==> src/rtl/ps2_key_cmd_ctrl.sv <==
`default_nettype none
// ============================================================================
// Module      : ps2_key_cmd_ctrl
// Description : Turns the PS/2 receiver byte stream into snake game commands.
//               Parses make / break / E0-extended sequences, tracks held
//               keys, drops typematic repeats and same-axis direction changes,
//               and queues surviving commands in a first-word fall-through
//               FIFO popped with a valid/ready handshake.
// Ports       : clk        system clock
//               reset      asynchronous, active-low reset
//               rx_valid   one-cycle byte strobe from the PS/2 receiver
//               rx_code    {previous byte, current byte}; only [7:0] is parsed
//               cmd_valid  FIFO head valid
//               cmd_ready  consumer accepts the head this cycle
//               cmd_code   head command: 0 UP 1 DOWN 2 LEFT 3 RIGHT 4 PAUSE 5 RESTART
//               held_keys  held state, bit index = command code
//               overflow   sticky: a command was dropped on a full FIFO
//               parse_err  one-cycle pulse on sequence timeout or illegal byte
// Options     : WASD_KEYS_EN - W/S/A/D (1D/1B/1C/23) alias the arrow keys
// Revision    : 1.0 - initial release
// ============================================================================
module ps2_key_cmd_ctrl #(
    parameter int FIFO_DEPTH     = 4,
    parameter int TIMEOUT_CYCLES = 1000000,
    parameter int TO_WIDTH       = 20
) (
    input  logic        clk,
    input  logic        reset,
    input  logic        rx_valid,
    input  logic [15:0] rx_code,
    output logic        cmd_valid,
    input  logic        cmd_ready,
    output logic [2:0]  cmd_code,
    output logic [5:0]  held_keys,
    output logic        overflow,
    output logic        parse_err
);

`ifdef WASD_KEYS_EN
    localparam bit c_WASD_EN = 1'b1;
`else
    localparam bit c_WASD_EN = 1'b0;
`endif

    localparam int                  c_AW      = (FIFO_DEPTH > 1) ? $clog2(FIFO_DEPTH) : 1;
    localparam logic [c_AW:0]       c_DEPTH   = (c_AW+1)'(FIFO_DEPTH);
    localparam logic [TO_WIDTH-1:0] c_TO_MAX  = TO_WIDTH'(TIMEOUT_CYCLES);
    localparam logic [2:0]          c_UP      = 3'd0;
    localparam logic [2:0]          c_DOWN    = 3'd1;
    localparam logic [2:0]          c_LEFT    = 3'd2;
    localparam logic [2:0]          c_RIGHT   = 3'd3;
    localparam logic [2:0]          c_PAUSE   = 3'd4;
    localparam logic [2:0]          c_RESTART = 3'd5;

    typedef enum logic [1:0] {
        ST_IDLE    = 2'd0,
        ST_EXT     = 2'd1,
        ST_BRK     = 2'd2,
        ST_EXT_BRK = 2'd3
    } state_t;

    state_t              r_state, w_nxt;
    logic [TO_WIDTH-1:0] r_to_cnt;
    logic                r_parse_err;
    logic                w_timeout, w_make, w_brk, w_err;
    logic [2:0]          w_key;
    logic                w_arrow_hit, w_wasd_hit;
    logic [2:0]          w_arrow_key, w_wasd_key;
    logic [7:0]          w_byte;
    logic                w_unused;

    // Completed key event, processed one cycle after the closing byte
    logic                r_ev_make, r_ev_brk;
    logic [2:0]          r_ev_key;

    logic [5:0]          r_held;
    logic [2:0]          r_last_dir;
    logic                r_overflow;
    logic [2:0]          r_mem [FIFO_DEPTH];
    logic [c_AW-1:0]     r_rd_ptr, r_wr_ptr;
    logic [c_AW:0]       r_count;
    logic                w_set, w_is_dir, w_push, w_pop, w_full, w_accept;

    assign w_byte   = rx_code[7:0];
    assign w_unused = &{1'b0, rx_code[15:8]};

    always_comb begin
        w_arrow_hit = 1'b1;
        w_arrow_key = c_UP;
        case (w_byte)
            8'h75:   w_arrow_key = c_UP;
            8'h72:   w_arrow_key = c_DOWN;
            8'h6B:   w_arrow_key = c_LEFT;
            8'h74:   w_arrow_key = c_RIGHT;
            default: w_arrow_hit = 1'b0;
        endcase
    end

    always_comb begin
        w_wasd_hit = c_WASD_EN;
        w_wasd_key = c_UP;
        case (w_byte)
            8'h1D:   w_wasd_key = c_UP;
            8'h1B:   w_wasd_key = c_DOWN;
            8'h1C:   w_wasd_key = c_LEFT;
            8'h23:   w_wasd_key = c_RIGHT;
            default: w_wasd_hit = 1'b0;
        endcase
    end

    // A byte arriving on the timeout cycle wins; the sequence is still live.
    assign w_timeout = (r_state != ST_IDLE) && !rx_valid && (r_to_cnt == c_TO_MAX);

    always_comb begin
        w_nxt  = r_state;
        w_make = 1'b0;
        w_brk  = 1'b0;
        w_key  = c_UP;
        w_err  = 1'b0;
        if (w_timeout) begin
            w_nxt = ST_IDLE;
        end else if (rx_valid) begin
            case (r_state)
                ST_IDLE: begin
                    if (w_byte == 8'hE0) begin
                        w_nxt = ST_EXT;
                    end else if (w_byte == 8'hF0) begin
                        w_nxt = ST_BRK;
                    end else if (w_byte == 8'h29) begin
                        w_make = 1'b1;
                        w_key  = c_PAUSE;
                    end else if (w_byte == 8'h5A) begin
                        w_make = 1'b1;
                        w_key  = c_RESTART;
                    end else if (w_wasd_hit) begin
                        w_make = 1'b1;
                        w_key  = w_wasd_key;
                    end
                end
                ST_EXT: begin
                    w_nxt = ST_IDLE;
                    if (w_byte == 8'hF0) begin
                        w_nxt = ST_EXT_BRK;
                    end else if (w_arrow_hit) begin
                        w_make = 1'b1;
                        w_key  = w_arrow_key;
                    end
                end
                ST_BRK: begin
                    w_nxt = ST_IDLE;
                    if (w_byte == 8'hE0 || w_byte == 8'hF0) begin
                        w_err = 1'b1;
                    end else if (w_byte == 8'h29) begin
                        w_brk = 1'b1;
                        w_key = c_PAUSE;
                    end else if (w_byte == 8'h5A) begin
                        w_brk = 1'b1;
                        w_key = c_RESTART;
                    end else if (w_wasd_hit) begin
                        w_brk = 1'b1;
                        w_key = w_wasd_key;
                    end
                end
                default: begin
                    w_nxt = ST_IDLE;
                    if (w_byte == 8'hE0 || w_byte == 8'hF0) begin
                        w_err = 1'b1;
                    end else if (w_arrow_hit) begin
                        w_brk = 1'b1;
                        w_key = w_arrow_key;
                    end
                end
            endcase
        end
    end

    always_ff @(posedge clk or negedge reset) begin
        if (!reset) begin
            r_state     <= ST_IDLE;
            r_to_cnt    <= '0;
            r_parse_err <= 1'b0;
            r_ev_make   <= 1'b0;
            r_ev_brk    <= 1'b0;
            r_ev_key    <= c_UP;
        end else begin
            r_state     <= w_nxt;
            r_parse_err <= w_err | w_timeout;
            r_ev_make   <= w_make;
            r_ev_brk    <= w_brk;
            r_ev_key    <= w_key;
            if (rx_valid || (r_state == ST_IDLE) || w_timeout) begin
                r_to_cnt <= '0;
            end else begin
                r_to_cnt <= r_to_cnt + 1'b1;
            end
        end
    end

    // Directions pair on key[2:1]: UP/DOWN share 0, LEFT/RIGHT share 1, so a
    // same-axis match covers both "equal" and "opposite" to the last direction.
    assign w_set    = r_ev_make && !r_held[r_ev_key];
    assign w_is_dir = (r_ev_key[2] == 1'b0);
    assign w_push   = w_set && (!w_is_dir || (r_ev_key[2:1] != r_last_dir[2:1]));
    assign w_pop    = (r_count != '0) && cmd_ready;
    assign w_full   = (r_count == c_DEPTH);
    assign w_accept = w_push && (!w_full || w_pop);

    always_ff @(posedge clk or negedge reset) begin
        if (!reset) begin
            r_held     <= '0;
            r_last_dir <= c_RIGHT;
            r_overflow <= 1'b0;
            r_rd_ptr   <= '0;
            r_wr_ptr   <= '0;
            r_count    <= '0;
            for (int i = 0; i < FIFO_DEPTH; i++) begin
                r_mem[i] <= c_UP;
            end
        end else begin
            if (r_ev_brk) begin
                r_held[r_ev_key] <= 1'b0;
            end else if (w_set) begin
                r_held[r_ev_key] <= 1'b1;
            end
            if (w_push && !w_accept) begin
                r_overflow <= 1'b1;
            end
            if (w_accept) begin
                r_mem[r_wr_ptr] <= r_ev_key;
                r_wr_ptr        <= r_wr_ptr + 1'b1;
                if (w_is_dir) begin
                    r_last_dir <= r_ev_key;
                end else if (r_ev_key == c_RESTART) begin
                    r_last_dir <= c_RIGHT;
                end
            end
            if (w_pop) begin
                r_rd_ptr <= r_rd_ptr + 1'b1;
            end
            if (w_accept && !w_pop) begin
                r_count <= r_count + 1'b1;
            end else if (w_pop && !w_accept) begin
                r_count <= r_count - 1'b1;
            end
        end
    end

    assign cmd_valid = (r_count != '0);
    assign cmd_code  = r_mem[r_rd_ptr];
    assign held_keys = r_held;
    assign overflow  = r_overflow;
    assign parse_err = r_parse_err;

endmodule
`default_nettype wire

==> config.mk <==
export PLATFORM = ihp-sg13g2
export DESIGN_NAME = ps2_key_cmd_ctrl
export DESIGN_NICKNAME = d
export VERILOG_FILES = /design/src/rtl/ps2_key_cmd_ctrl.sv
export SDC_FILE = /design/constraint.sdc
export NUM_CORES = 1
export LEC_CHECK = 0
export BUFFER_PORTS_ARGS = -buffer_cell sg13g2_buf_2
export CORE_MARGIN = 24
export CORE_UTILIZATION = 60
export DETAILED_ROUTE_END_ITERATION = 6
export GPL_ROUTABILITY_DRIVEN = 0
export PLACE_DENSITY = 0.81
export SLEW_MARGIN = 10
export SYNTH_ARGS = -nofsm -noshare
export SYNTH_HDL_FRONTEND = slang
export SYNTH_SLANG_ARGS = --single-unit
==> constraint.sdc <==
create_clock -name clk -period 2.3 [get_ports clk]
set_clock_uncertainty 0.1 [all_clocks]
set_input_delay 0.115 -clock clk [delete_from_list [all_inputs] [get_ports clk]]
set_output_delay 0.115 -clock clk [all_outputs]
set_load 0.02 [all_outputs]
==> ihp-sg13g2_excerpts/config.mk <==
# Some lines of ihp-sg13g2/config.mk
# A value set with ?= is a default, which the design's own settings replace.
export DONT_USE_CELLS += \
sg13g2_lgcp_1 \
sg13g2_sighold \
sg13g2_slgcp_1 \
sg13g2_dfrbp_2
export IO_PLACER_V ?= Metal2
export IO_PLACER_H ?= Metal3
export CORE_MARGIN ?= 17.5
export PLACE_DENSITY ?= 0.65
export MIN_ROUTING_LAYER    ?= Metal2
export MAX_ROUTING_LAYER    ?= Metal5
==> ihp-sg13g2_excerpts/tech.lef <==
# Some lines of ihp-sg13g2/lef/sg13g2_tech.lef
LAYER Metal2
  TYPE ROUTING ;
  DIRECTION VERTICAL ;
  PITCH 0.48 ;
  WIDTH 0.20 ;
END Metal2
LAYER Metal3
  TYPE ROUTING ;
  DIRECTION HORIZONTAL ;
  PITCH 0.42 ;
  WIDTH 0.20 ;
END Metal3
LAYER Metal4
  TYPE ROUTING ;
  DIRECTION VERTICAL ;
  PITCH 0.48 ;
  WIDTH 0.20 ;
END Metal4
LAYER Metal5
  TYPE ROUTING ;
  DIRECTION HORIZONTAL ;
  PITCH 0.42 ;
  WIDTH 0.20 ;
END Metal5
# Some lines of ihp-sg13g2/lef/sg13g2_stdcell.lef
SITE CoreSite
  CLASS CORE ;
  SIZE 0.48 BY 3.78 ;
END CoreSite
==> ihp-sg13g2_excerpts/setRC.tcl <==
# Some lines of ihp-sg13g2/setRC.tcl
# kohm/um and pF/um, for estimates until the routed wires are extracted.
set_layer_rc -layer Metal2 -resistance 2.53519E-03 -capacitance 1.69121E-04
set_layer_rc -layer Metal3 -resistance 1.54329E-03 -capacitance 1.82832E-04
set_layer_rc -layer Metal4 -resistance 6.31424E-04 -capacitance 1.66454E-04
set_layer_rc -layer Metal5 -resistance 6.84051E-04 -capacitance 8.57431E-05
set_wire_rc -signal -resistance 2.07259E-03 -capacitance 1.73072E-04
set_wire_rc -clock -resistance 2.48603E-03 -capacitance 1.44812E-04
==> ihp-sg13g2_excerpts/cells.lib <==
/* An excerpt, not the whole library; the values are those that the flow read. It holds, for a
   selection of cell families, the type with the most instances after synthesis of the first run.
   Some cells of the worst setup path after layout of the first run are included. Some of that
   path's arcs have their delay table, in full. Other cells, attributes and tables are omitted. */
/* ihp-sg13g2/lib/sg13g2_stdcell_typ_1p20V_25C.lib */
library (sg13g2_stdcell_typ_1p20V_25C) {
  delay_model : table_lookup;
  capacitive_load_unit (1,pf);
  leakage_power_unit : "1pW";
  time_unit : "1ns";
  voltage_unit : "1V";
  nom_temperature : 25;
  nom_voltage : 1.2;
  operating_conditions (sg13g2_stdcell_typ_1p20V_25C) {
    process : 1;
    temperature : 25;
    voltage : 1.2;
  }
  lu_table_template (TIMING_DELAY_7x7ds1) {
    variable_1 : input_net_transition;
    variable_2 : total_output_net_capacitance;
  }
  cell (sg13g2_dfrbpq_1) {
    area : 48.9888;
    cell_leakage_power : 510.516;
    pin (Q) {
      direction : "output";
      function : "IQ";
      max_capacitance : 0.3;
    }
    pin (CLK) {
      direction : "input";
      capacitance : 0.00276968;
    }
    pin (D) {
      direction : "input";
      capacitance : 0.00141962;
    }
    pin (RESET_B) {
      direction : "input";
      capacitance : 0.00508666;
    }
    ff (IQ,IQN) {
      clear : "RESET_B'";
      clocked_on : "CLK";
      next_state : "D";
    }
  }
  cell (sg13g2_mux2_1) {
    area : 18.144;
    cell_leakage_power : 246.339;
    pin (X) {
      direction : "output";
      function : "(!S*A0)+(S*A1)";
      max_capacitance : 0.3;
      timing () {
        related_pin : "A1";
        timing_sense : positive_unate;
        timing_type : combinational;
        cell_fall (TIMING_DELAY_7x7ds1) {
          index_1 ("0.0186, 0.0966, 0.174, 0.3294, 0.6408, 1.263, 2.5074");
          index_2 ("0.001, 0.0234, 0.039, 0.0648, 0.108, 0.18, 0.3");
          values ( \
            "0.0969935, 0.171768, 0.209285, 0.267736, 0.364094, 0.52397, 0.790293", \
            "0.128675, 0.204437, 0.242149, 0.300674, 0.397011, 0.557194, 0.823168", \
            "0.152699, 0.230586, 0.268573, 0.327502, 0.423945, 0.58401, 0.850178", \
            "0.188545, 0.271794, 0.310339, 0.370033, 0.467021, 0.627078, 0.893433", \
            "0.239042, 0.332715, 0.372456, 0.432614, 0.529993, 0.690466, 0.957403", \
            "0.306832, 0.41617, 0.459313, 0.521213, 0.618894, 0.779639, 1.04617", \
            "0.400154, 0.532625, 0.581955, 0.649399, 0.748703, 0.910653, 1.17651" \
          );
        }
      }
    }
    pin (A0) {
      direction : "input";
      capacitance : 0.00278055;
    }
    pin (A1) {
      direction : "input";
      capacitance : 0.00288461;
    }
    pin (S) {
      direction : "input";
      capacitance : 0.00505031;
    }
  }
  cell (sg13g2_nand2_1) {
    area : 7.2576;
    cell_leakage_power : 81.2456;
    pin (Y) {
      direction : "output";
      function : "!(A*B)";
      max_capacitance : 0.3;
    }
    pin (A) {
      direction : "input";
      capacitance : 0.00288593;
    }
    pin (B) {
      direction : "input";
      capacitance : 0.00297812;
    }
  }
  cell (sg13g2_nor2_1) {
    area : 7.2576;
    cell_leakage_power : 82.9235;
    pin (Y) {
      direction : "output";
      function : "!(A+B)";
      max_capacitance : 0.3;
    }
    pin (A) {
      direction : "input";
      capacitance : 0.00304068;
    }
    pin (B) {
      direction : "input";
      capacitance : 0.00291906;
    }
  }
  cell (sg13g2_nor2b_1) {
    area : 9.072;
    pin (Y) {
      direction : "output";
      function : "!(A+!B_N)";
      max_capacitance : 0.3;
      timing () {
        related_pin : "A";
        timing_sense : negative_unate;
        timing_type : combinational;
        cell_fall (TIMING_DELAY_7x7ds1) {
          index_1 ("0.0186, 0.0966, 0.174, 0.3294, 0.6408, 1.263, 2.5074");
          index_2 ("0.001, 0.0234, 0.039, 0.0648, 0.108, 0.18, 0.3");
          values ( \
            "0.0218649, 0.0737125, 0.108211, 0.165156, 0.260477, 0.419347, 0.684112", \
            "0.0430792, 0.119788, 0.157283, 0.215415, 0.310776, 0.469645, 0.734273", \
            "0.0544813, 0.15415, 0.198173, 0.261727, 0.359744, 0.518857, 0.783385", \
            "0.0687593, 0.205549, 0.262289, 0.339516, 0.449647, 0.615229, 0.880707", \
            "0.0872191, 0.280762, 0.358065, 0.460062, 0.597672, 0.79008, 1.07372", \
            "0.108967, 0.384378, 0.495463, 0.635317, 0.822715, 1.06855, 1.40809", \
            "0.130693, 0.515384, 0.677396, 0.882971, 1.1426, 1.48354, 1.92662" \
          );
        }
      }
    }
    pin (A) {
      direction : "input";
      capacitance : 0.00292348;
    }
    pin (B_N) {
      direction : "input";
      capacitance : 0.00226593;
    }
  }
  cell (sg13g2_xnor2_1) {
    area : 14.5152;
    cell_leakage_power : 194.767;
    pin (Y) {
      direction : "output";
      function : "!(A^B)";
      max_capacitance : 0.3;
    }
    pin (A) {
      direction : "input";
      capacitance : 0.00562179;
    }
    pin (B) {
      direction : "input";
      capacitance : 0.00508831;
    }
  }
}
======== After elaboration in Yosys (flattened, before gate mapping) ========
Index checks and enable logic that the tools add are counted.
storage, ports and cells
  input port bits ......................... 20
  flip-flop bits (word level) ............. 57
  word-level logic and storage cells ...... 133
operators by class
  multiplexer cells ....................... 54
  equal/unequal tests ..................... 16
  magnitude comparators ................... 5
  add/sub/neg operators ................... 5
  bitwise operators ....................... 6
  reduce and logical (&&, ||, !) cells .... 31
operators by type and width
  cell                                                              count
  3-bit two-way mux                                                 17
  8-bit by 7-bit == test with 1-bit output (second input constant)  5
  20-bit by 1-bit adder with 20-bit output (second input constant)  1
  20-bit == test (second input constant)                            1
  20-bit two-way mux                                                1
  1-bit two-way mux                                                 19
  8-bit == test (second input constant)                             2
  12-bit bitwise mux                                                1
  6-bit two-way mux                                                 2
  1-bit logical AND                                                 11
  2-bit two-way mux                                                 5
  3-bit case mux with 3 select lines                                1
  8-bit by 6-bit == test with 1-bit output (second input constant)  1
  2-bit nonzero test                                                4
  6-bit AND                                                         1
  3-bit binary-select mux with 2-bit select                         1
  3-bit demux with 2-bit select                                     1
  3-bit == test (second input constant)                             2
  3-bit >= comparator (second input constant)                       2
  2-bit NOT with 3-bit output                                       2
  6-bit NOT                                                         1
  6-bit OR                                                          1
  2-bit case mux with 3 select lines                                1
  1-bit logical NOT                                                 5
  22 further kinds                                                  29

======== Logic depth before layout (Yosys ltp) ========
Gate-level depths: netlist of the first run.
  depth after elaboration ................. 10
  depth in mapped cells ................... 7
  gate-level depth less buffers ........... 6

======== Least setup slack after synthesis of the first run ========
Ideal clock, no wire load.
  path kind ............................... register -> register
  start ................................... register r_held[3], in the netlist held_keys[3]
  end ..................................... register r_mem[6] in the netlist's numbering
  setup slack ............................. 0.769 ns
  cell stages (with the launch flop) ...... 7
  arrival time ............................ 1.308 ns
  data required time ...................... 2.078 ns
  path buffers ............................ 0
  cell sequence ........................... dfrbpq_1 -> mux2_1 -> mux2_1 -> a221oi_1 -> nand2_2 -> nor4_2 -> mux2_1
on the way
  cells in the longest elaborated chain, start to end .. 6
ends and longest elaborated chain
  element                                    line  text
  start, declared                            76    logic [5:0] r_held;
  start signal, assigned                     210   r_held <= '0;
  start signal, assigned by index            221   r_held[r_ev_key] <= 1'b0;
  start signal, assigned by index            223   r_held[r_ev_key] <= 1'b1;
  1-bit binary-select mux with 3-bit select  201   assign w_set = r_ev_make && !r_held[r_ev_key];
  1-bit two-way mux (implied by the code)    201
  1-bit logical NOT                          201
  1-bit logical AND                          201
  1-bit logical AND                          203   assign w_push = w_set && (!w_is_dir || (r_ev_key[2:1] != r_last_dir[2:1]));
  1-bit logical AND                          206   assign w_accept = w_push && (!w_full || w_pop);
  end signal, assigned by index              217   r_mem[i] <= c_UP;
  end signal, assigned by index              229   r_mem[r_wr_ptr] <= r_ev_key;
  end, declared                              79    logic [2:0] r_mem [FIFO_DEPTH];
Every way passes these cells. The select of a mux whose other input is x is not followed.
A chain may end at the register's enable or synchronous reset.

======== Worst setup path after layout of the first run ========
  start ................................... register r_ev_key[0]
  end ..................................... register r_mem[6] in the netlist's numbering
on the way
  cells in the longest elaborated chain, start to end .. 6
  elaborated cells between the ends (all ways) .. 7
  classes of those cells .................. 3 x mux; 4 x reduce/logical
ends and longest elaborated chain
  element                                    line  text
  start, declared                            74    logic [2:0] r_ev_key;
  start signal, assigned                     184   r_ev_key <= c_UP;
  start signal, assigned                     190   r_ev_key <= w_key;
  1-bit binary-select mux with 3-bit select  201
  1-bit two-way mux (implied by the code)    201
  1-bit logical NOT                          201
  1-bit logical AND                          201
  1-bit logical AND                          203
  1-bit logical AND                          206
Parallel ways exist; a longest one is shown, timed or not. The select of a mux whose other input is x is not followed.

======== Use of the excerpt's cells after synthesis of the first run ========
instances and area
  library cell      count  area of all instances (um^2)
  dfrbpq_1          55     2694.4
  nor2_1            40     290.3
  nand2_1           18     130.6
  xnor2_1           17     246.8
  mux2_1            16     290.3
  nor2b_1           9      81.6
  other types (25)  135    1458.6
  total             290    5192.7

======== Slew, load and delay along the final worst setup path of the first run ========
Extracted parasitics: loads include the wires, and delays are computed at the effective capacitance, not at the whole load.
start of the path
  path kind ............................... register -> register
  clock arrival at the launching flip-flop .. 0.2314 ns
arc by arc
  library cell  arc     transitions  input wire delay (ns)  input slew (ns)  fanout  load (pF)  cell delay (ns)
  dfrbpq_1      CLK->Q  rise->rise   0.0000                 0.0468           6       0.0323     0.2598
  buf_1         A->X    rise->rise   0.0002                 0.1364           7       0.0273     0.1709
  nor2b_1       A->Y    rise->fall   0.0003                 0.1175           2       0.0095     0.0776
  mux2_1        A1->X   fall->fall   0.0001                 0.0536           1       0.0047     0.1236
  a221oi_1      A2->Y   fall->rise   0.0000                 0.0397           4       0.0190     0.2872
  nand2_2       B->Y    rise->fall   0.0002                 0.2926           6       0.0400     0.2171
  nor4_2        C->Y    fall->rise   0.0006                 0.1697           4       0.0228     0.2656
  mux2_1        S->X    rise->fall   0.0002                 0.2488           1       0.0027     0.2128
end of the path
  arrival time ............................ 1.8477 ns
  data required time ...................... 2.3222 ns
  setup slack ............................. 0.4744 ns

==> metrics.json, run 1 <==
{
  "num_antenna_cells": 0,
  "final_max_slew_viol_count": 0,
  "critPathMaxFanout": 7,
  "drt_iter0_drc": 121,
  "track_usage": 0.0557,
  "crit_path_cell_trace": "buf_1 > nor2b_1 > mux2_1 > a221oi_1 > nand2_2 > nor4_2 > mux2_1",
  "post-route-util": 0.705,
  "ys.flop_type": "dfrbpq_1",
  "synth.top_cells.by_area": "dfrbpq_1 52%, mux2_1 5.6%, nor2_1 5.6%, xnor2_1 4.8%, nand2_1 2.5%",
  "synth_top_area_cell": "dfrbpq_1",
  "cts.path.max_buffers": 2,
  "max_freq_mhz": 548,
  "gr-total-overflow": 0,
  "clock_tree_from_tritoncts": "done",
  "worstSetupStartpointType": "flop",
  "hold_violations": 0,
  "synth_area_um2": 5190,
  "number_of_antenna_violations_at_the_first_check_in_global_routing": 0,
  "post-route-worst-setup-slack_ns": 0.474,
  "endpoints_failing_setup": 0,
  "final_worst_path_cycle_share": 0.794,
  "final_ant_viol_nets": 0,
  "worst_r2r_path_cells": 7,
  "rows": 23,
  "design.die.area_um2": 19900,
  "ys_top_cells_by_count": "55 x dfrbpq_1, 40 x nor2_1, 18 x nand2_1, 17 x xnor2_1, 16 x mux2_1",
  "ir_worst_vdd_v": 0.00217,
  "synthCells": 290,
  "place_hpwl_um": 5860,
  "critical_path.endpoint_type": "flop",
  "vias_in_the_first_global_route": 2208,
  "dpl_worst_slack_ns": 0.495,
  "io_pins": 32,
  "synth-warning-count": 1,
  "timing.hold.worst_path_depth": 4,
  "grt_first_pass_wirelength_um": 12700,
  "syn_avg_cell_area_um2": 17.9,
  "synth.net_count": 310,
  "nNetsFinal": 358,
  "drc": 0,
  "worst_path_max_delay_cell": "a221oi_1",
  "post_route_cells_drive_above_1_share": 0.113,
  "initial_utilization": 0.645,
  "worst_ep_arrival_time_ns": 1.85,
  "cts.htree.levels": 3,
  "whs_ns": 0.0173,
  "totalWireLength_um": 7630,
  "core-area_um2": 8050,
  "unrepaired_setup_endpoints_after_global_routing": "false",
  "post-synth-top-area-fraction": 0.519,
  "drtPass1Iterations": 4,
  "avgRoutedWirePerCell_um": 22.6,
  "yosysMostFrequentCell": "dfrbpq_1",
  "cts_resized": 0,
  "syn2layout_area_growth_pct": 9.29,
  "cts_inserted_buffers": 9,
  "powerDensity_nw_per_um2": 304,
  "run_status": "complete, no violations",
  "yosys_register_bits": 55,
  "drv_fanout": 0,
  "clock_sink_count": 55,
  "die_width_um": 141,
  "cap_viol_max_count": 0,
  "floorplan.tapcells": 0,
  "finalCriticalPeriod_ns": 1.83,
  "grt_max_degree": 9,
  "synth_seq_area_share": 0.519,
  "fin_setup_tns_ns": 0,
  "crit_required_ns": 2.32,
  "post_drt_via_cell_ratio": 6.27,
  "detailed_route_via_count": 2112,
  "portBuffers": 23,
  "p_leak_uw": 0.174,
  "root_buffer": "buf_4",
  "setup.worst_path.class": "flop to flop",
  "slew_headroom": 0.787,
  "die_outline_height_um": 141,
  "design_power_total_uw": 1720,
  "tightest_slew_ns": 0.533,
  "clkSlewWorstSetupHoldPaths_ns": 0.05,
  "synth_cell_types": 31,
  "insertion_delay_ns": 0.23,
  "min_path_type": "input pin to flop",
  "cp_slowest_stage_delay_ns": 0.29,
  "critical-path-top-cell-by-count": "mux2_1"
}
[routing by layer]
layer	global-route usage	wire, um	vias up
Metal1	-	-	1141
Metal3	0.0877	3370	39
Metal4	0.000234	215	0
Metal2	0.141	4040	932
Metal5	0	0	-
[area by class of cell]
| class | count | area [um^2] |
|---|---|---|
| clock buffer | 9 | 131 |
| clock inverter | 1 | 5.44 |
| fill | 384 | 2380 |
| inverter | 15 | 83.5 |
| multi-input combinational | 211 | 2330 |
| sequential | 55 | 2690 |
| timing repair buffer | 46 | 430 |
[stage by stage]
stage / instances / cell area [um^2]
global placement: 321 / 5440
finish: 337 / 5680
global route: 337 / 5680
CTS: 337 / 5680
detailed placement: 321 / 5440
floorplan: 290 / 5190
[final timing paths]
check	end	slack (ns)	start
worst max-delay path	r_mem[6]$_DFFE_PN0P_	0.47	r_ev_key[0]$_DFF_PN0_
worst min-delay path	r_ev_key[0]$_DFF_PN0_	0.02	rx_code[5]
worst max register to register	r_mem[6]$_DFFE_PN0P_	0.47	r_ev_key[0]$_DFF_PN0_
worst min register to register	overflow$_DFFE_PN0P_	0.19	overflow$_DFFE_PN0P_
max in group asynchronous	r_ev_key[0]$_DFF_PN0_	1.08	reset
min in group asynchronous	r_to_cnt[17]$_DFF_PN0_	0.37	reset
[flip-flops by register name (all words and copies together) (netlist names)]
signal and count:
r_ev_brk 1, r_ev_make 1, r_wr_ptr 2, r_last_dir 1, r_state 2, r_mem 12
held_keys 6, overflow 1, parse_err 1, r_rd_ptr 2, r_ev_key 3, r_to_cnt 20
r_count 3
[where the power goes]
| part | switching (uW) | internal (uW) |
|---|---|---|
| clock | 193 | 146 |
| combinational | 33.3 | 45.0 |
| sequential | 10.8 | 1290 |
| total | 237 | 1490 |
[cell families (layout without fill, tap and decap cells)]
family | Yosys count | count (layout) | synth area share
XOR/XNOR | 25 | 25 | 0.0699
flip-flops | 55 | 55 | 0.519
buffers and inverters | 24 | 71 | 0.0321
multiplexers | 19 | 19 | 0.0779
AND/OR/NAND/NOR | 133 | 133 | 0.235
AO/OA/AOI/OAI | 34 | 34 | 0.0660
[worst max-delay path, delay by kind of cell, from the launching register on]
family | cells | cell delay, ns
muxes | 2 | 0.33
DFF | 1 | 0.26
and+or+nand+nor | 3 | 0.57
AOI/OAI and AO/OA | 1 | 0.29
buffers and inverters | 1 | 0.17
[timing repair]
action	in CTS	in global routing
hold endpoints to repair	6	0
setup buffers	0	0
hold buffers	6	0
[cell usage in the layout (no fill, tap or decap), drive strengths merged, types with 2 or more instances in the layout]
| cell type | Yosys | routed |
|---|---|---|
| a21oi | 14 | 14 |
| and4 | 2 | 2 |
| buf | 9 | 49 |
| mux2 | 16 | 16 |
| mux4 | 3 | 3 |
| nand3 | 9 | 9 |
| nor3 | 12 | 12 |
| a22oi | 4 | 4 |
| nor4 | 12 | 12 |
| nand4 | 6 | 6 |
| a221oi | 3 | 3 |
| nor2 | 40 | 40 |
| o21ai | 10 | 10 |
| dfrbpq | 55 | 55 |
| or2 | 5 | 5 |
| xnor2 | 17 | 17 |
| a21o | 3 | 3 |
| and2 | 5 | 5 |
| nor2b | 9 | 9 |
| dlygate4sd3 | 0 | 6 |
| nand2b | 6 | 6 |
| nand3b | 6 | 6 |
| nand2 | 19 | 19 |
| inv | 15 | 16 |
| xor2 | 8 | 8 |
Power figures use the tool's default switching activity.
==> run 2: changes to the inputs <==
--- a/config.mk
+++ b/config.mk
@@ -7,10 +7,10 @@
 export LEC_CHECK = 0
 export BUFFER_PORTS_ARGS = -buffer_cell sg13g2_buf_2
 export CORE_MARGIN = 24
-export CORE_UTILIZATION = 60
+export CORE_UTILIZATION = 53
 export DETAILED_ROUTE_END_ITERATION = 6
 export GPL_ROUTABILITY_DRIVEN = 0
-export PLACE_DENSITY = 0.81
+export PLACE_DENSITY = 0.75
 export SLEW_MARGIN = 10
 export SYNTH_ARGS = -nofsm -noshare
 export SYNTH_HDL_FRONTEND = slang
==> constraint.sdc (replaced) <==
create_clock -name clk -period 1.5 [get_ports clk]
set_clock_uncertainty 0.1 [all_clocks]
set_input_delay 0.075 -clock clk [delete_from_list [all_inputs] [get_ports clk]]
set_output_delay 0.075 -clock clk [all_outputs]
set_load 0.02 [all_outputs]
==> metrics.json, run 2 (synthesis gave the netlist of run 1 again) <==
{
  "drtPass1Iterations": {"value": 4, "change": "unchanged"},
  "largest_register_ffs": {"value": 20, "change": "unchanged"},
  "totalWireLength": {"value": 7950, "unit": "um", "change": "+4.2%"},
  "core-area": {"value": 9340, "unit": "um^2", "change": "+16%"},
  "design_power_total": {"value": 2690, "unit": "uW", "change": "+56%"},
  "track_usage": {"value": 0.0531, "change": "-0.00255"},
  "final_max_slew_viol_count": {"value": 0, "change": "unchanged"},
  "portBuffers": {"value": 23, "change": "unchanged"},
  "max_freq": {"value": 642, "unit": "MHz", "change": "+17%"},
  "p_leak": {"value": 0.238, "unit": "uW", "change": "+37%"},
  "endpoints_failing_setup": {"value": 9, "change": "+9"},
  "final_ant_viol_nets": {"value": 0, "change": "unchanged"},
  "drc": {"value": 0, "change": "unchanged"},
  "design.die.area": {"value": 21600, "unit": "um^2", "change": "+8.6%"},
  "rr_endpoint": "r_mem[0]$_DFFE_PN0P_",
  "dpl_worst_slack": {"value": -0.0453, "unit": "ns", "change": "-0.540 ns"},
  "timing.hold.worst.start": "rx_code[1]",
  "cell_family_with_the_largest_share_of_critical_path_delay": "multiplexers",
  "whs": {"value": -0.00703, "unit": "ns", "change": "-0.0244 ns"},
  "worst_ep_arrival_time": {"value": 1.58, "unit": "ns", "change": "-0.27 ns"},
  "root_buffer": "buf_4",
  "crit_path_cell_trace": "mux2_1 > mux2_1 > a221oi_1 > nand2_2 > buf_4 > nor4_2 > mux2_1",
  "critical_path.endpoint_type": "flop",
  "top_register": "r_to_cnt",
  "ir_worst_vdd": {"value": 0.00535, "unit": "V", "change": "+150%"},
  "number_of_antenna_violations_at_the_first_check_in_global_routing": {"value": 0, "change": "unchanged"},
  "final_cell_mix": "52 x dfrbpq_1, 40 x nor2_1, 39 x buf_1",
  "clock_sink_count": {"value": 55, "change": "unchanged"},
  "critical-path-top-cell-by-count": "mux2_1",
  "wl_metal3": {"value": 3370, "unit": "um", "change": "about the same"},
  "final_design_area_no_fill": {"value": 5980, "unit": "um^2", "change": "+5.3%"},
  "layoutNonFillerInstCount": {"value": 371, "change": "+10%"},
  "syn2layout_area_growth_pct": 15.1,
  "cts_inserted_buffers": {"value": 9, "change": "unchanged"},
  "post_drt_via_cell_ratio": {"value": 6.01, "change": "-4.2%"},
  "hold_violations": {"value": 1, "change": "+1"},
  "nNetsFinal": {"value": 387, "change": "+8.1%"},
  "gr-total-overflow": {"value": 0, "change": "unchanged"},
  "cp.buffers_inverters": {"value": 1, "change": "unchanged"},
  "failed_checks": "negative hold slack, negative setup slack",
  "metal4RoutedLength": {"value": 164, "unit": "um", "change": "-24%"},
  "post-route-worst-setup-slack": {"value": -0.0588, "unit": "ns", "change": "-0.533 ns"},
  "avgRoutedWirePerCell": {"value": 21.4, "unit": "um", "change": "-5.4%"},
  "timing.hold.worst_path_depth": {"value": 3, "change": "-1"},
  "max_layer_used": "Metal4",
  "capture_endpoint_of_the_worst_hold_path": "r_ev_key[1]$_DFF_PN0_",
  "drt_iter0_drc": {"value": 141, "change": "+17%"},
  "net-switching-power": {"value": 365, "unit": "uW", "change": "+54%"},
  "swShare": {"value": 0.136, "change": "-0.00204"},
  "setup.worst_path.class": "flop to flop",
  "cts.path.max_buffers": {"value": 2, "change": "unchanged"},
  "cap_viol_max_count": {"value": 0, "change": "unchanged"},
  "worst_r2r_path_cells": {"value": 7, "change": "unchanged"},
  "vias_in_the_first_global_route": {"value": 2325, "change": "+5.3%"},
  "rows": {"value": 25, "change": "+8.7%"},
  "internal-power": {"value": 2320, "unit": "uW", "change": "+56%"},
  "post_route_cells_drive_above_1_share": {"value": 0.137, "change": "+0.0247"},
  "clkPwrFrac": {"value": 0.207, "change": "+0.010"},
  "clkSlewWorstSetupHoldPaths": {"value": 0.05, "unit": "ns", "change": "about the same"},
  "leading_cell_type_in_the_layout_fill_and_taps_excluded": "dfrbpq_1",
  "io_pins": {"value": 32, "change": "unchanged"},
  "placed_area": {"value": 5600, "unit": "um^2", "change": "+2.9%"},
  "initial_utilization": {"value": 0.556, "change": "-0.0890"},
  "critPathMaxFanout": {"value": 3, "change": "-4"},
  "cp_slowest_stage_delay": {"value": 0.22, "unit": "ns", "change": "-0.07 ns"},
  "tightest_slew": {"value": 0.225, "unit": "ns", "change": "-0.309 ns"},
  "rr_startpoint": "r_ev_key[0]$_DFF_PN0_",
  "insertion_delay": {"value": 0.23, "unit": "ns", "change": "about the same"},
  "detailed_route_via_count": {"value": 2228, "change": "+5.5%"},
  "power.sequential.fraction": {"value": 0.745, "change": "-0.013"},
  "die_outline_height": {"value": 147, "unit": "um", "change": "+4.2%"},
  "fillerInstances": {"value": 476, "change": "+24%"},
  "place_hpwl": {"value": 6200, "unit": "um", "change": "+5.9%"},
  "worst-r2r-setup-slack": {"value": -0.06, "unit": "ns", "change": "-0.53 ns"},
  "unrepaired_setup_endpoints_after_global_routing": "true",
  "floorplan.tapcells": {"value": 0, "change": "unchanged"},
  "grt_max_degree": {"value": 9, "change": "unchanged"},
  "num_antenna_cells": {"value": 0, "change": "unchanged"},
  "crit_required": {"value": 1.52, "unit": "ns", "change": "-0.80 ns"},
  "wirelength_metal2": {"value": 4410, "unit": "um", "change": "+9.2%"},
  "placed_instances": {"value": 340, "change": "+5.9%"},
  "final_worst_path_cycle_share": {"value": 1.04, "change": "+0.246"},
  "min_path_type": "input pin to flop",
  "die_width": {"value": 147, "unit": "um", "change": "+4.2%"},
  "powerDensity": {"value": 450, "unit": "nW/um^2", "change": "+48%"},
  "grt_first_pass_wirelength": {"value": 13400, "unit": "um", "change": "+6.1%"},
  "slew_headroom": {"value": 0.910, "change": "+0.123"},
  "run_status": "finished, violations left",
  "drv_fanout": {"value": 0, "change": "unchanged"},
  "worst_path_max_delay_cell": "a221oi_1",
  "cts.htree.levels": {"value": 3, "change": "unchanged"},
  "share_comb_of_total_power": {"value": 0.048, "change": "+0.003"},
  "finalCriticalPeriod": {"value": 1.56, "unit": "ns", "change": "-0.267 ns"},
  "clock_tree_from_tritoncts": "done",
  "worstSetupStartpointType": "flop"
}
[run 2: cell count changes in the layout (fill, tap and decap cells not counted), sizes merged]
cell	change
buf	+31
dlygate4sd3	+3
[run 2: area by class of cell]
cell class / count / area [um^2] / area share
clock buffers: 14 / 167 / 0.0279
clock inverters: 1 / 5.44 / 0.000910
inverters: 15 / 83.5 / 0.0140
multi-input cells: 211 / 2330 / 0.390
flip-flops and latches: 55 / 2700 / 0.452
repair buffers: 75 / 689 / 0.115
[run 2: worst min-delay path, stage by stage]
cell and delay, ns:
buf_2 0.08, a22oi_1 0.08, nor3_1 0.05
[run 2: power groups by stage]
stage / Combinational [uW] / Sequential (uW) / Clock (uW)
6_report: 129 / 2000 / 556
5_1_grt: 139 / 2000 / 629
4_1_cts: 129 / 2000 / 579
3_5_place_dp: 118 / 2030 / 0
3_3_place_gp: 116 / 2030 / 0
2_1_floorplan: 75.7 / 2020 / 0
[run 2: metal layers]
layer | track usage | vias up
Metal1 | - | 1212
Metal2 | 0.136 | 982
Metal3 | 0.0822 | 34
Metal4 | 0 | 0
Metal5 | 0 | -
[run 2: stage by stage]
stage          hold WS [ns]   util  setup TNS [ns]
2_1_floorplan        0.0720      -          -0.151
3_5_place_dp          0.176  0.599          -0.372
4_1_cts              0.0140  0.641          -0.316
6_report           -0.00703  0.640          -0.484
5_1_grt              0.0144  0.640           -1.13
3_3_place_gp          0.171  0.599         -0.0344
[run 2: worst max-delay path by stage]
stage / start / end / slack (ns) / cells past startpoint
6_report: r_ev_key[0]$_DFF_PN0_ / r_mem[0]$_DFFE_PN0P_ / -0.06 / 7
5_1_grt: r_ev_key[0]$_DFF_PN0_ / r_mem[9]$_DFFE_PN0P_ / -0.12 / 7
4_1_cts: r_ev_key[0]$_DFF_PN0_ / r_mem[5]$_DFFE_PN0P_ / -0.05 / 7
3_5_place_dp: r_ev_key[0]$_DFF_PN0_ / r_mem[5]$_DFFE_PN0P_ / -0.05 / 8
3_3_place_gp: r_ev_key[0]$_DFF_PN0_ / r_mem[0]$_DFFE_PN0P_ / -0.01 / 7
2_1_floorplan: r_ev_key[0]$_DFF_PN0_ / r_mem[6]$_DFFE_PN0P_ / -0.03 / 6
[run 2: what timing repair did]
action | 4_1_cts | 5_1_grt
hold buffers | 10 | 0
setup buffers | 7 | 6
endpoints found under the hold margin | 12 | 0
setup endpoints to repair | 12 | 36
pin swaps | 4 | 8
gates resized for setup | 4 | 2
